## config.mk

```make
export PLATFORM = ihp-sg13g2
export DESIGN_NAME = pipe_rr_arbiter_flat
export DESIGN_NICKNAME = d
export VERILOG_FILES = /design/src/rtl/pipe_rr_arbiter_if.sv /design/src/rtl/pipe_rr_arbiter.sv /design/src/flat_wrapper.sv
export SDC_FILE = /design/constraint.sdc
export NUM_CORES = 1
export LEC_CHECK = 0
export CAP_MARGIN = 25
export CORE_UTILIZATION = 68
export CTS_CLUSTER_SIZE = 6
export DETAILED_ROUTE_END_ITERATION = 8
export DONT_BUFFER_PORTS = 1
export GPL_TIMING_DRIVEN = 0
export PLACE_DENSITY = 0.87
export SLEW_MARGIN = 5
export SYNTH_ARGS = -nofsm -noshare
export SYNTH_HDL_FRONTEND = slang
export SYNTH_SLANG_ARGS = --single-unit
```

## constraint.sdc

```tcl
create_clock -name clk -period 2.3 [get_ports clk]
set_clock_uncertainty 0.05 [all_clocks]
set_input_delay 0.115 -clock clk [delete_from_list [all_inputs] [get_ports clk]]
set_output_delay 0.115 -clock clk [all_outputs]
set_load 0.1 [all_outputs]
```

## src/rtl/pipe_rr_arbiter_if.sv

```systemverilog
// Requester/consumer bundle for pipe_rr_arbiter: N beat inputs, one registered beat output.
// The slave modport is the arbiter's view; the master modport is the producer/consumer view.
interface pipe_rr_arbiter_if #(
  parameter int N  = 4,
  parameter int DW = 16
);
  localparam int SW = (N > 1) ? $clog2(N) : 1;

  logic [N-1:0]    in_vld;
  logic [N-1:0]    in_rdy;
  logic [N*DW-1:0] in_data;
  logic [N-1:0]    in_last;
  logic            out_vld;
  logic            out_rdy;
  logic [DW-1:0]   out_data;
  logic            out_last;
  logic [SW-1:0]   out_src;

  modport slave (
    input  in_vld, in_data, in_last, out_rdy,
    output in_rdy, out_vld, out_data, out_last, out_src
  );

  modport master (
    output in_vld, in_data, in_last, out_rdy,
    input  in_rdy, out_vld, out_data, out_last, out_src
  );
endinterface

```

## src/rtl/pipe_rr_arbiter.sv

```systemverilog
// Round-robin N:1 arbiter feeding one registered output stage; optional burst lock via PIPE_RR_ARB_LOCK_EN.
// Latency 1 cycle, 1 beat/cycle; out_rdy=0 with a held beat forces every in_rdy low.
module pipe_rr_arbiter #(
  parameter int N  = 4,
  parameter int DW = 16
) (
  input  logic             clk,
  input  logic             rst_n,
  pipe_rr_arbiter_if.slave bus
);
  localparam int SW = (N > 1) ? $clog2(N) : 1;

  logic          out_vld_q,  out_vld_d;
  logic [DW-1:0] out_data_q, out_data_d;
  logic          out_last_q, out_last_d;
  logic [SW-1:0] out_src_q,  out_src_d;
  logic [SW-1:0] ptr_q,      ptr_d;

  logic [N-1:0]  elig;
  logic [N-1:0]  gnt;
  logic [SW-1:0] win;
  logic [SW-1:0] nxt;
  logic [SW:0]   cand;
  logic          found;
  logic          ld;
  logic          xfer;

`ifdef PIPE_RR_ARB_LOCK_EN
  typedef enum logic {UNLOCKED, LOCKED} lock_e;
  lock_e         lock_q,     lock_d;
  logic [SW-1:0] lock_src_q, lock_src_d;
`endif

  always_comb begin
    elig = bus.in_vld;
`ifdef PIPE_RR_ARB_LOCK_EN
    // While a burst is open only its owner is eligible, even when it is idle.
    if (lock_q == LOCKED) begin
      elig             = '0;
      elig[lock_src_q] = bus.in_vld[lock_src_q];
    end
`endif
    gnt   = '0;
    win   = '0;
    found = 1'b0;
    cand  = '0;
    for (int k = 0; k < N; k++) begin
      cand = {1'b0, ptr_q} + (SW+1)'(k);
      if (cand >= (SW+1)'(N)) cand = cand - (SW+1)'(N);
      if (!found && elig[cand[SW-1:0]]) begin
        found = 1'b1;
        win   = cand[SW-1:0];
      end
    end
    gnt[win] = found;
  end

  assign ld   = ~out_vld_q | bus.out_rdy;
  assign xfer = found & ld;
  assign nxt  = (win == SW'(N-1)) ? '0 : win + 1'b1;

  // rst_n gate keeps in_rdy low while reset is held, when ld alone would be 1.
  assign bus.in_rdy   = gnt & {N{ld & rst_n}};
  assign bus.out_vld  = out_vld_q;
  assign bus.out_data = out_data_q;
  assign bus.out_last = out_last_q;
  assign bus.out_src  = out_src_q;

  always_comb begin
    out_vld_d  = out_vld_q;
    out_data_d = out_data_q;
    out_last_d = out_last_q;
    out_src_d  = out_src_q;
    ptr_d      = ptr_q;
    if (ld) out_vld_d = xfer;
    if (xfer) begin
      out_data_d = bus.in_data[win*DW +: DW];
      out_last_d = bus.in_last[win];
      out_src_d  = win;
    end
`ifdef PIPE_RR_ARB_LOCK_EN
    lock_d     = lock_q;
    lock_src_d = lock_src_q;
    if (xfer) begin
      if (lock_q == UNLOCKED) begin
        if (!bus.in_last[win]) begin
          lock_d     = LOCKED;
          lock_src_d = win;
        end else begin
          ptr_d = nxt;
        end
      end else if (bus.in_last[win]) begin
        lock_d = UNLOCKED;
        ptr_d  = nxt;
      end
    end
`else
    if (xfer) ptr_d = nxt;
`endif
  end

  always_ff @(posedge clk or negedge rst_n) begin
    if (!rst_n) begin
      out_vld_q  <= 1'b0;
      out_data_q <= '0;
      out_last_q <= 1'b0;
      out_src_q  <= '0;
      ptr_q      <= '0;
`ifdef PIPE_RR_ARB_LOCK_EN
      lock_q     <= UNLOCKED;
      lock_src_q <= '0;
`endif
    end else begin
      out_vld_q  <= out_vld_d;
      out_data_q <= out_data_d;
      out_last_q <= out_last_d;
      out_src_q  <= out_src_d;
      ptr_q      <= ptr_d;
`ifdef PIPE_RR_ARB_LOCK_EN
      lock_q     <= lock_d;
      lock_src_q <= lock_src_d;
`endif
    end
  end
endmodule

```

## src/flat_wrapper.sv

```systemverilog
// flat-port wrapper written by rule: the top's interface ports become plain ports
module pipe_rr_arbiter_flat 
#(
  parameter int N  = 4,
  parameter int DW = 16
)
  (clk, rst_n, bus_in_vld, bus_in_data, bus_in_last, bus_out_rdy, bus_in_rdy, bus_out_vld, bus_out_data, bus_out_last, bus_out_src);
  pipe_rr_arbiter_if #(.N(N), .DW(DW)) bus_i ();
  input  logic clk;
  input  logic rst_n;
  input wire logic [$bits(bus_i.in_vld)-1:0] bus_in_vld;
  input wire logic [$bits(bus_i.in_data)-1:0] bus_in_data;
  input wire logic [$bits(bus_i.in_last)-1:0] bus_in_last;
  input wire logic [$bits(bus_i.out_rdy)-1:0] bus_out_rdy;
  output wire logic [$bits(bus_i.in_rdy)-1:0] bus_in_rdy;
  output wire logic [$bits(bus_i.out_vld)-1:0] bus_out_vld;
  output wire logic [$bits(bus_i.out_data)-1:0] bus_out_data;
  output wire logic [$bits(bus_i.out_last)-1:0] bus_out_last;
  output wire logic [$bits(bus_i.out_src)-1:0] bus_out_src;
  assign bus_i.in_vld = bus_in_vld;
  assign bus_i.in_data = bus_in_data;
  assign bus_i.in_last = bus_in_last;
  assign bus_i.out_rdy = bus_out_rdy;
  assign bus_in_rdy = bus_i.in_rdy;
  assign bus_out_vld = bus_i.out_vld;
  assign bus_out_data = bus_i.out_data;
  assign bus_out_last = bus_i.out_last;
  assign bus_out_src = bus_i.out_src;
  pipe_rr_arbiter #(.N(N), .DW(DW)) u_core (.clk(clk), .rst_n(rst_n), .bus(bus_i));
endmodule
```

## ihp-sg13g2_excerpts/config.mk

```make
# Some lines of ihp-sg13g2/config.mk
# A value set with ?= is a default, which the design's own settings replace.
export DONT_USE_CELLS += \
sg13g2_lgcp_1 \
sg13g2_sighold \
sg13g2_slgcp_1 \
sg13g2_dfrbp_2
export MIN_ROUTING_LAYER    ?= Metal2
export MAX_ROUTING_LAYER    ?= Metal5
```

## ihp-sg13g2_excerpts/tech.lef

```lef
# Some lines of ihp-sg13g2/lef/sg13g2_tech.lef
LAYER Metal2
  TYPE ROUTING ;
  DIRECTION VERTICAL ;
  PITCH 0.48 ;
  WIDTH 0.20 ;
END Metal2
LAYER Metal3
  TYPE ROUTING ;
  DIRECTION HORIZONTAL ;
  PITCH 0.42 ;
  WIDTH 0.20 ;
END Metal3
LAYER Metal4
  TYPE ROUTING ;
  DIRECTION VERTICAL ;
  PITCH 0.48 ;
  WIDTH 0.20 ;
END Metal4
LAYER Metal5
  TYPE ROUTING ;
  DIRECTION HORIZONTAL ;
  PITCH 0.42 ;
  WIDTH 0.20 ;
END Metal5
# Some lines of ihp-sg13g2/lef/sg13g2_stdcell.lef
SITE CoreSite
  CLASS CORE ;
  SIZE 0.48 BY 3.78 ;
END CoreSite
```

## ihp-sg13g2_excerpts/setRC.tcl

```tcl
# Some lines of ihp-sg13g2/setRC.tcl
# kohm/um and pF/um, for estimates until the routed wires are extracted.
set_layer_rc -layer Metal2 -resistance 2.53519E-03 -capacitance 1.69121E-04
set_layer_rc -layer Metal3 -resistance 1.54329E-03 -capacitance 1.82832E-04
set_layer_rc -layer Metal4 -resistance 6.31424E-04 -capacitance 1.66454E-04
set_layer_rc -layer Metal5 -resistance 6.84051E-04 -capacitance 8.57431E-05
set_wire_rc -signal -resistance 2.07259E-03 -capacitance 1.73072E-04
set_wire_rc -clock -resistance 2.48603E-03 -capacitance 1.44812E-04
```

## ihp-sg13g2_excerpts/cells.lib

```liberty
/* Parts of the Liberty data used for synthesis and timing (excerpt, values as in the source).
   Cells: for some kinds of gate, the type with the most instances after synthesis of run 1. It also
   covers part of the worst setup path after synthesis of run 1. Some of that path's arcs have their
   delay table, in full. Where several tables fit an arc's edges, the slowest sets its delay; tables
   that set no delay on this path are left out. Other cells, attributes and tables are omitted. */
/* ihp-sg13g2/lib/sg13g2_stdcell_typ_1p20V_25C.lib */
library (sg13g2_stdcell_typ_1p20V_25C) {
  delay_model : table_lookup;
  capacitive_load_unit (1,pf);
  leakage_power_unit : "1pW";
  time_unit : "1ns";
  voltage_unit : "1V";
  nom_temperature : 25;
  nom_voltage : 1.2;
  operating_conditions (sg13g2_stdcell_typ_1p20V_25C) {
    process : 1;
    temperature : 25;
    voltage : 1.2;
  }
  lu_table_template (TIMING_DELAY_7x7ds1) {
    variable_1 : input_net_transition;
    variable_2 : total_output_net_capacitance;
  }
  cell (sg13g2_a221oi_1) {
    area : 14.5152;
    cell_leakage_power : 157.856;
    pin (Y) {
      direction : "output";
      function : "!((A1*A2)+(B1*B2)+C1)";
      max_capacitance : 0.3;
    }
    pin (A1) {
      direction : "input";
      capacitance : 0.00296655;
      rise_capacitance : 0.00294125;
      fall_capacitance : 0.00299185;
    }
    pin (A2) {
      direction : "input";
      capacitance : 0.00300247;
      rise_capacitance : 0.00305076;
      fall_capacitance : 0.00295419;
    }
    pin (B1) {
      direction : "input";
      capacitance : 0.00292453;
      rise_capacitance : 0.00291621;
      fall_capacitance : 0.00293285;
    }
    pin (B2) {
      direction : "input";
      capacitance : 0.00302059;
      rise_capacitance : 0.00308525;
      fall_capacitance : 0.00295594;
    }
    pin (C1) {
      direction : "input";
      capacitance : 0.0028559;
      rise_capacitance : 0.00293337;
      fall_capacitance : 0.00277843;
    }
  }
  cell (sg13g2_dfrbpq_1) {
    area : 48.9888;
    cell_leakage_power : 510.516;
    pin (Q) {
      direction : "output";
      function : "IQ";
      max_capacitance : 0.3;
      timing () {
        related_pin : "CLK";
        timing_sense : non_unate;
        timing_type : rising_edge;
        cell_rise (TIMING_DELAY_7x7ds1) {
          index_1 ("0.0186, 0.0966, 0.174, 0.3294, 0.6408, 1.263, 2.5074");
          index_2 ("0.001, 0.0234, 0.039, 0.0648, 0.108, 0.18, 0.3");
          values ( \
            "0.156312, 0.221556, 0.264872, 0.336742, 0.456284, 0.655461, 0.98727", \
            "0.193883, 0.259702, 0.303134, 0.374646, 0.494267, 0.693571, 1.02603", \
            "0.219552, 0.28525, 0.328671, 0.400172, 0.519756, 0.718981, 1.05283", \
            "0.258003, 0.323679, 0.367198, 0.438686, 0.558207, 0.75734, 1.0894", \
            "0.313349, 0.378983, 0.422406, 0.494019, 0.613563, 0.812697, 1.14462", \
            "0.389671, 0.455303, 0.498808, 0.570266, 0.689911, 0.889149, 1.22102", \
            "0.492522, 0.55849, 0.601935, 0.673454, 0.793027, 0.992345, 1.32417" \
          );
        }
      }
    }
    pin (CLK) {
      direction : "input";
      capacitance : 0.00276968;
      rise_capacitance : 0.00296935;
      fall_capacitance : 0.00253673;
    }
    pin (D) {
      direction : "input";
      capacitance : 0.00141962;
      rise_capacitance : 0.00140953;
      fall_capacitance : 0.00142972;
    }
    pin (RESET_B) {
      direction : "input";
      capacitance : 0.00508666;
      rise_capacitance : 0.00509659;
      fall_capacitance : 0.00507838;
    }
    ff (IQ,IQN) {
      clear : "RESET_B'";
      clocked_on : "CLK";
      next_state : "D";
    }
  }
  cell (sg13g2_inv_1) {
    area : 5.4432;
    cell_leakage_power : 63.0032;
    pin (Y) {
      direction : "output";
      function : "!(A)";
      max_capacitance : 0.3;
    }
    pin (A) {
      direction : "input";
      capacitance : 0.00286745;
      rise_capacitance : 0.0029192;
      fall_capacitance : 0.00281571;
    }
  }
  cell (sg13g2_mux2_1) {
    area : 18.144;
    pin (X) {
      direction : "output";
      function : "(!S*A0)+(S*A1)";
      max_capacitance : 0.3;
      timing () {
        related_pin : "S";
        timing_sense : negative_unate;
        timing_type : combinational;
        when : "(A0 * !A1)";
        cell_fall (TIMING_DELAY_7x7ds1) {
          index_1 ("0.0186, 0.0966, 0.174, 0.3294, 0.6408, 1.263, 2.5074");
          index_2 ("0.001, 0.0234, 0.039, 0.0648, 0.108, 0.18, 0.3");
          values ( \
            "0.138607, 0.204684, 0.240811, 0.299048, 0.395457, 0.555442, 0.821987", \
            "0.171992, 0.237997, 0.274246, 0.332492, 0.428918, 0.58914, 0.855724", \
            "0.193266, 0.259153, 0.295551, 0.353757, 0.450214, 0.610351, 0.876965", \
            "0.223782, 0.289763, 0.326061, 0.384371, 0.480781, 0.640974, 0.90745", \
            "0.268417, 0.334422, 0.370815, 0.429111, 0.525507, 0.685743, 0.952196", \
            "0.330238, 0.396961, 0.433315, 0.491585, 0.588106, 0.748273, 1.01484", \
            "0.412935, 0.481315, 0.517845, 0.576458, 0.672935, 0.833431, 1.0999" \
          );
        }
      }
    }
    pin (A0) {
      direction : "input";
      capacitance : 0.00278055;
      rise_capacitance : 0.00282301;
      fall_capacitance : 0.00273808;
    }
    pin (A1) {
      direction : "input";
      capacitance : 0.00288461;
      rise_capacitance : 0.0029269;
      fall_capacitance : 0.00284232;
    }
    pin (S) {
      direction : "input";
      capacitance : 0.00505031;
      rise_capacitance : 0.00509659;
      fall_capacitance : 0.00500403;
    }
  }
  cell (sg13g2_nor2b_1) {
    area : 9.072;
    cell_leakage_power : 130.258;
    pin (Y) {
      direction : "output";
      function : "!(A+!B_N)";
      max_capacitance : 0.3;
    }
    pin (A) {
      direction : "input";
      capacitance : 0.00292348;
      rise_capacitance : 0.00299738;
      fall_capacitance : 0.00284958;
    }
    pin (B_N) {
      direction : "input";
      capacitance : 0.00226593;
      rise_capacitance : 0.00229613;
      fall_capacitance : 0.00223574;
    }
  }
  cell (sg13g2_o21ai_1) {
    area : 9.072;
    pin (Y) {
      direction : "output";
      function : "!((A1+A2)*B1)";
      max_capacitance : 0.3;
      timing () {
        related_pin : "A2";
        timing_sense : negative_unate;
        timing_type : combinational;
        cell_rise (TIMING_DELAY_7x7ds1) {
          index_1 ("0.0186, 0.0966, 0.174, 0.3294, 0.6408, 1.263, 2.5074");
          index_2 ("0.001, 0.0234, 0.039, 0.0648, 0.108, 0.18, 0.3");
          values ( \
            "0.0584838, 0.216364, 0.323736, 0.501108, 0.797254, 1.29094, 2.11355", \
            "0.0878974, 0.251992, 0.359716, 0.537206, 0.834034, 1.32767, 2.1505", \
            "0.108542, 0.286795, 0.394957, 0.572486, 0.869307, 1.3633, 2.186", \
            "0.138326, 0.351492, 0.466028, 0.646014, 0.942668, 1.43697, 2.25916", \
            "0.182284, 0.454787, 0.590403, 0.787454, 1.09313, 1.58775, 2.4096", \
            "0.246029, 0.602823, 0.773941, 1.01491, 1.36082, 1.8818, 2.7062", \
            "0.341258, 0.812032, 1.03885, 1.34698, 1.78162, 2.39048, 3.28783" \
          );
        }
      }
    }
    pin (A1) {
      direction : "input";
      capacitance : 0.00337155;
      rise_capacitance : 0.00346418;
      fall_capacitance : 0.00327892;
    }
    pin (A2) {
      direction : "input";
      capacitance : 0.0033406;
      rise_capacitance : 0.00352754;
      fall_capacitance : 0.00315366;
    }
    pin (B1) {
      direction : "input";
      capacitance : 0.00320963;
      rise_capacitance : 0.00329962;
      fall_capacitance : 0.00311964;
    }
  }
}
```

# Word-level counts from Yosys, hierarchy flattened
# Cells that the tools add are included.
# op_classes
n_reduce_logical,7
magnitude_cmp,10
addsub,8
shift,1
eq_ne,1
muxes,25
bitwise,6
# op_table
operator,count
64-bit by 7-bit indexed part select with 16-bit output,1
2-bit 2-to-1 mux,9
"2-bit by 3-bit < comparator with 1-bit output, second input constant",5
1-bit binary-select mux with 2-bit select,5
1-bit 2-to-1 mux,10
"3-bit greater-or-equal comparator, second input constant",3
4-bit bitwise AND,2
"2-bit by 1-bit subtractor with 2-bit output, second input constant",4
"2-bit by 2-bit adder with 3-bit output, second input constant",2
1-bit logical AND,4
"2-bit by 1-bit adder with 3-bit output, second input constant",1
"2-bit by 3-bit greater-or-equal comparator with 1-bit output, second input constant",1
1-bit zero test,3
"2-bit by 1-bit adder with 2-bit output, second input constant",1
1-bit bitwise AND,2
1-bit demux with 2-bit select,1
"2-bit == test, second input constant",1
"2-bit by 1-bit greater-or-equal comparator with 1-bit output, second input constant",1
1-bit inverter,1
1-bit OR,1
# totals
regBits,22
out_inout_bits,24

# Longest topological paths before layout
# Gate-level depths: netlist of run 1.
# logic_depth
word_depth,20
depth_mapped,7

# Least setup slack after synthesis of run 1
# No wires, ideal clock.
# synth_path
kind,register -> output
startpoint,reg u_core.ptr_q[1]
endpoint,out bus_in_rdy[0]
path_buffers,0
arrival_time_ns,2.041
path_slack_ns,0.094
path_stages_with_launch,5
path_cell_list,dfrbpq_1 > mux2_1 > o21ai_1 > nor2_1 > nor4_1
# synth_between
elab_chain_len,20
# synth_rtl
element,line,source
start: declaration,pipe_rr_arbiter.sv:17,"logic [SW-1:0] ptr_q, ptr_d;"
start signal: assignment,pipe_rr_arbiter.sv:118,ptr_q <= ptr_d;
"parallel branches: the longest is 18 deep, another holds 2-bit by 1-bit adder with 3-bit output",-,
4-bit bitwise AND (no line) (*),-,
4-bit bitwise AND (*),pipe_rr_arbiter.sv:63,assign bus.in_rdy = gnt & {N{ld & rst_n}};
end: declaration,flat_wrapper.sv:15,output wire logic [$bits(bus_i.in_rdy)-1:0] bus_in_rdy;
# Every way passes the cells marked *. The select of a mux whose other input is x is not followed.

# Final worst setup path of run 1
# Ends and elaborated chain as after synthesis.

# The excerpt's cells in the synthesized netlist of run 1
# synth_cell_usage
cell_type,count,total_area_um2
a221oi_1,32,464.5
nor2b_1,31,281.2
dfrbpq_1,22,1077.8
inv_1,20,108.9
o21ai_1,6,54.4
mux2_1,1,18.1
types not in the excerpt (22),72,899.4
total,184,2904.3

# Worst setup path after synthesis of run 1, arc by arc
# No wires, ideal clock.
# synth_launch
kind,register -> output
launch_clk_at_ns,0.0000
# synth_arcs
cell_type,pins,edge_in_out,input_transition_ns,output_load_pF,cell_delay_ns
dfrbpq_1,CLK to Q,rise to rise,0.0000,0.0211,0.2058
mux2_1,S to X,rise to fall,0.0943,0.0060,0.1857
o21ai_1,A2 to Y,fall to rise,0.0443,0.0175,0.1861
nor2_1,A to Y,rise to fall,0.2065,0.0202,0.1555
nor4_1,B to Y,fall to rise,0.1096,0.1000,1.3083
# synth_capture
arrival_time_ns,2.0413
t_required_ns,2.1350
path_slack_ns,0.0937

==> results of run 1 <==
layout by cell type, fill, tap and decap left out:
cell,netlist,routed
a22oi_1,15,15
nand2b_1,3,3
nor4_1,2,1
nand2_1,6,6
a21oi_2,1,1
buf_2,0,5
or2_2,1,1
nor2b_2,1,1
dfrbpq_1,22,22
xnor2_1,1,1
or3_2,2,2
and3_1,2,2
dlygate4sd3_1,0,4
nand3_1,1,1
nor2b_1,31,31
nand3b_1,3,3
a221oi_1,32,32
o21ai_1,6,6
nor4_2,0,1
nor2_1,5,5
buf_1,4,22
nor3_2,1,4
mux2_1,1,1
or2_1,4,4
buf_8,10,10
buf_4,1,1
a21oi_1,4,4
inv_1,20,22
a21o_1,1,1
buf_16,1,1
flip-flops by register name (all words and copies together), names as in the netlist:
register and count:
u_core.ptr_q 2, u_core.bus.out_src 2, u_core.bus.out_last 1, u_core.bus.out_data 16, u_core.bus.out_vld 1
final timing paths:
check                                          endpoint  slack, ns  depth (start not counted)
min in group asynchronous         u_core.bus.out_src[0]       0.61                          2
max in group asynchronous       u_core.bus.out_data[13]       1.28                          3
worst min register to register          u_core.ptr_q[0]       0.32                          2
worst max-delay path                      bus_in_rdy[0]       0.19                          4
worst min-delay path            u_core.bus.out_data[10]       0.02                          2
worst max register to register   u_core.bus.out_data[4]       0.51                          8
per-stage QoR:
step | hold slack, ns | cell area [sq um] | util | total power [uW] | std cells
floorplan | 0.162 | 2900 | - | 1570 | 184
global placement | 0.169 | 2900 | 0.741 | 1650 | 184
detailed placement | 0.170 | 3010 | 0.769 | 1700 | 199
CTS | 0.00129 | 3150 | 0.804 | 1840 | 209
global route | 0.0124 | 3190 | 0.814 | 1910 | 213
finish | 0.0233 | 3190 | 0.814 | 1840 | 213
worst max-delay path: cells and delay by family (launching register included):
kind	cells	cell delay, ns
AND/OR/NAND/NOR	2	1.01
AO/OA/AOI/OAI	1	0.25
multiplexers	1	0.21
flip-flops	1	0.27
power by group through the flow:
stage / Sequential, uW / Combinational (uW) / Clock [uW]
floorplan: 1180 / 390 / 0
global placement: 1210 / 446 / 0
detailed placement: 1210 / 487 / 0
CTS: 1200 / 503 / 130
global route: 1210 / 558 / 141
finish: 1200 / 514 / 128
layer usage:
| metal | routed length, um | up-vias | track usage |
|---|---|---|---|
| Metal1 | - | 756 | - |
| Metal2 | 3860 | 760 | 0.290 |
| Metal3 | 3350 | 117 | 0.153 |
| Metal4 | 739 | 0 | 0.00796 |
| Metal5 | 0 | - | 0 |
logic make-up after synthesis:
logic type                after synthesis  synth area share
and+or+nand+nor                        65             0.212
AOI/OAI and AO/OA                      59             0.257
buffers and inverters                  36             0.149
DFF                                    22             0.371
xor gates and xnor gates                1           0.00500
muxes                                   1           0.00625
area by class of cell:
class	count	area (sq um)
Multi-Input combinational cell	126	1430
Sequential cell	22	1080
Fill cell	161	729
Buffer	16	325
Timing Repair Buffer	22	196
Inverter	20	109
Clock buffer	5	45.4
Clock inverter	2	10.9
what timing repair did:
action	CTS	global route
setup endpoints to repair	4	0
hold buffers	3	1
endpoints found under the hold margin	24	1
resized for setup	4	0
synth_stat cells, drive strengths merged, types with 3 or more instances:
| library cell | instances | area, sq um |
|---|---|---|
| nand2b | 3 | 27.2 |
| o21ai | 6 | 54.4 |
| nor3 | 4 | 43.5 |
| or2 | 5 | 47.2 |
| a22oi | 15 | 163 |
| a221oi | 32 | 464 |
| nor2 | 5 | 36.3 |
| nand3b | 3 | 38.1 |
| a21oi | 5 | 50.8 |
| dfrbpq | 22 | 1080 |
| nand2 | 6 | 43.5 |
| inv | 20 | 109 |
| nor2b | 32 | 294 |
| buf | 16 | 325 |
==> impl_metrics.env, run 1 <==
export IMPL_status="finished, final reports clean"
export IMPL_worst_setup_path_type="reg2out"
export IMPL_cts_root_buf="buf_2"
export IMPL_seq_area_frac_synth=0.371
export IMPL_hpwl_mm=6.37
export IMPL_die_x_um=100
export IMPL_num_rows=16
export IMPL_cp_end_kind="primary output"
export IMPL_slew_limit_headroom=0.644
export IMPL_avgSynthCellArea_sq_um=15.8
export IMPL_track_usage=0.108
export IMPL_crit_slowest_cell="nor4_2"
export IMPL_cp_data_arrival_time_ns=1.94
export IMPL_post_cts_setup_buffer_count=0
export IMPL_min_delay_start="bus_in_data[26]"
export IMPL_irDropWorstVdd_v=0.00530
export IMPL_grt_overflow=0
export IMPL_drv_fanout=0
export IMPL_worst_slack_ns=0.193
export IMPL_grt_first_pass_wirelength_mm=11.2
export IMPL_yosys_register_bits=22
export IMPL_worstSetupStartpoint="u_core.ptr_q[1]"
export IMPL_path_clk_slew_ns=0.07
export IMPL_die_h_um=100
export IMPL_cts_tree="done"
export IMPL_clk_latency_ns=0.20
export IMPL_netlist_instances=184
export IMPL_maxSlewViolCount=0
export IMPL_setup_viol=0
export IMPL_power_frac_clock=0.070
export IMPL_antenna_found_initial=0
export IMPL_cts_buffer_depth=2
export IMPL_first_iter_violations=193
export IMPL_worst_path_max_fanout=7
export IMPL_internal_power_uw=980
export IMPL_initial_core_util=0.741
export IMPL_worst_pin_slew_ns=0.892
export IMPL_cts_sinks=22
export IMPL_synthToLayoutAreaGrowth_pct=9.81
export IMPL_synth_nets=259
export IMPL_period_share=0.916
export IMPL_yosys_warnings=1
export IMPL_core_area_sq_mm=0.00392
export IMPL_fin_setup_tns_ns=0
export IMPL_routed_wl_mm=7.94
export IMPL_netlist_area_sq_mm=0.00290
export IMPL_drc=0
export IMPL_io_buffers=0
export IMPL_hold_viol=0
export IMPL_wl_per_cell_um=37.3
export IMPL_nets=288
export IMPL_worstPathCellList="mux2_1, o21ai_1, nor2_1, nor4_2"
export IMPL_layout_min_cycle_time_ns=2.11
export IMPL_power_density_mw_per_mm2=577
export IMPL_p_comb_frac=0.279
export IMPL_p_switching_uw=861
export IMPL_critical_path_max_stage_delay_ns=0.76
export IMPL_dpl_worst_slack_ns=-0.133
export IMPL_critPathRequiredTime_ns=2.13
export IMPL_fmax_mhz=475
export IMPL_tap_cells=0
export IMPL_rsz0062_at_grt="false"
export IMPL_rr_startpoint="u_core.bus.out_vld"
export IMPL_firstDrtPassIters=4
export IMPL_hold_class="in2reg"
export IMPL_antenna_cells=0
export IMPL_numCtsBuffers=5
export IMPL_ant_nets=0
export IMPL_vias_per_cell=7.67
export IMPL_dr_total_vias=1633
export IMPL_p_seq_frac=0.651
export IMPL_io_pins=99
export IMPL_grt_start_max_net_pins=23
export IMPL_design_die_area_sq_mm=0.0101
export IMPL_synth_ff_type="dfrbpq_1"
export IMPL_gp_congestion=0.552
export IMPL_sw_frac_of_total=0.468
export IMPL_h_tree_depth=2
export IMPL_layout_drive_gt1_share=0.127
export IMPL_max_cap_violations=0
export IMPL_synth_cell_types=28
export IMPL_grt_pass1_vias=1554
export IMPL_startpoint_type="flip-flop"
export IMPL_power_leakage_uw=0.0687
No activity file was read; power rests on OpenSTA's default activity.
==> inputs of run 2 (changes only) <==
PLACE_DENSITY = 0.94   (was 0.87)
TNS_END_PERCENT = 100   (was unset)
==> impl_metrics.env, run 2 (synthesized netlist as in run 1, its figures left out) <==
export IMPL_cts_sinks=22
export IMPL_final_common_cell="a221oi_1"
export IMPL_status="finished with violations"
export IMPL_hold_viol=0
export IMPL_grt_overflow=0
export IMPL_io_pins=99
export IMPL_first_iter_violations=197
export IMPL_fin_cells=214
export IMPL_h_tree_depth=2
export IMPL_worst_path_max_fanout=8
export IMPL_routed_wl_mm=7.72
export IMPL_wl_metal4_um=564
export IMPL_dr_total_vias=1585
export IMPL_initial_core_util=0.741
export IMPL_maxSlewViolCount=0
export IMPL_layout_min_cycle_time_ns=2.47
export IMPL_path_clk_slew_ns=0.07
export IMPL_violations="setup timing"
export IMPL_cp_end_kind="primary output"
export IMPL_critPathRequiredTime_ns=2.13
export IMPL_power_total_uw=1830
export IMPL_period_share=1.08
export IMPL_ff2ff_path_depth=8
export IMPL_grt_start_max_net_pins=23
export IMPL_antenna_cells=0
export IMPL_layout_drive_gt1_share=0.117
export IMPL_placed_cells=199
export IMPL_clk_latency_ns=0.20
export IMPL_power_density_mw_per_mm2=576
export IMPL_setup_viol=2
export IMPL_worst_pin_slew_ns=1.33
export IMPL_firstDrtPassIters=4
export IMPL_grt_pass1_vias=1521
export IMPL_die_x_um=100
export IMPL_die_h_um=100
export IMPL_wl_metal3_mm=3.23
export IMPL_antenna_found_initial=0
export IMPL_numCtsBuffers=5
export IMPL_num_rows=16
export IMPL_vias_per_cell=7.41
export IMPL_design_die_area_sq_mm=0.0101
export IMPL_mostFrequentLayoutCells="32 x a221oi_1, 31 x nor2b_1, 23 x buf_1, 22 x inv_1, 22 x dfrbpq_1"
export IMPL_tap_cells=0
export IMPL_fmax_mhz=404
export IMPL_hold_class="in2reg"
export IMPL_rsz0062_at_grt="true"
export IMPL_core_area_sq_mm=0.00392
export IMPL_fin_util=0.812
export IMPL_grt_first_pass_wirelength_mm=10.9
export IMPL_synthToLayoutAreaGrowth_pct=9.56
export IMPL_whs_path_depth=2
export IMPL_worst_slack_ns=-0.174
export IMPL_post_cts_setup_buffer_count=0
export IMPL_nFillCells=148
export IMPL_power_leakage_uw=0.0718
export IMPL_cts_buffer_depth=2
export IMPL_track_usage=0.106
export IMPL_hpwl_mm=6.32
export IMPL_largest_register_ffs=16
export IMPL_wl_metal2_mm=3.92
export IMPL_irDropWorstVdd_v=0.0114
export IMPL_startpoint_type="flip-flop"
export IMPL_dpl_worst_slack_ns=-0.0857
export IMPL_nets=289
export IMPL_cts_root_buf="buf_2"
export IMPL_cts_tree="done"
export IMPL_ant_nets=0
export IMPL_drc=0
export IMPL_gp_congestion=0.534
export IMPL_wl_per_cell_um=36.1
export IMPL_worst_setup_path_type="reg2out"
export IMPL_cp_data_arrival_time_ns=2.31
export IMPL_max_cap_violations=0
export IMPL_slew_limit_headroom=0.471
export IMPL_drv_fanout=0
export IMPL_io_buffers=0
[run 2: critical path, stage by stage (launching register included)]
cell and delay (ns):
dfrbpq_1 0.28, nand2b_1 0.12, a21oi_2 0.07, buf_1 0.14
or2_1 0.14, buf_8 0.10, buf_8 0.08, buf_1 0.14
nor3_1 1.03
[run 2: where the power goes]
part / internal (uW) / switching [uW]
Clock: 46.2 / 84.6
Sequential: 690 / 506
Combinational: 243 / 263
Total: 980 / 854
[run 2: what timing repair did]
| item | 4_1_cts | 5_1_grt |
|---|---|---|
| hold buffers | 3 | 1 |
| endpoints found under the hold margin | 24 | 1 |
| gates cloned | 0 | 0 |
| resized for setup | 2 | 0 |
| endpoints found under the setup margin | 4 | 2 |
[run 2: cell type report]
type                            count  area [sq um]  share of cell area
Timing Repair Buffer               23           203              0.0639
Inverter                           20           109              0.0342
Sequential cell                    22          1080               0.339
Clock buffer                        5          45.4              0.0143
Buffer                             16           325               0.102
Clock inverter                      2          10.9             0.00342
Multi-Input combinational cell    126          1410               0.444
[run 2: worst paths after layout]
kind                                    start                       to  slack [ns]
setup / recovery              u_core.ptr_q[1]            bus_in_rdy[3]       -0.17
hold / removal                bus_in_data[26]  u_core.bus.out_data[10]        0.02
setup reg to reg           u_core.bus.out_vld  u_core.bus.out_data[13]        0.56
hold reg to reg               u_core.ptr_q[0]          u_core.ptr_q[0]        0.32
max in group asynchronous               rst_n   u_core.bus.out_data[8]        1.38
min in group asynchronous               rst_n    u_core.bus.out_src[0]        0.49
[run 2: layer usage]
layer,global-route usage,vias up,share of wire
Metal5,0,-,0.0012
Metal4,0.00697,2,0.073
Metal3,0.151,91,0.42
Metal2,0.281,734,0.51
Metal1,-,758,-
[run 2: stage by stage]
stage	cell area (sq um)	hold WS, ns	TNS [ns]
5_1_grt	3180	0.00191	-0.536
3_3_place_gp	2900	0.170	-0.0648
2_1_floorplan	2900	0.162	0
6_report	3180	0.0191	-0.336
4_1_cts	3140	0.0124	-0.347
3_5_place_dp	3010	0.173	-0.0857
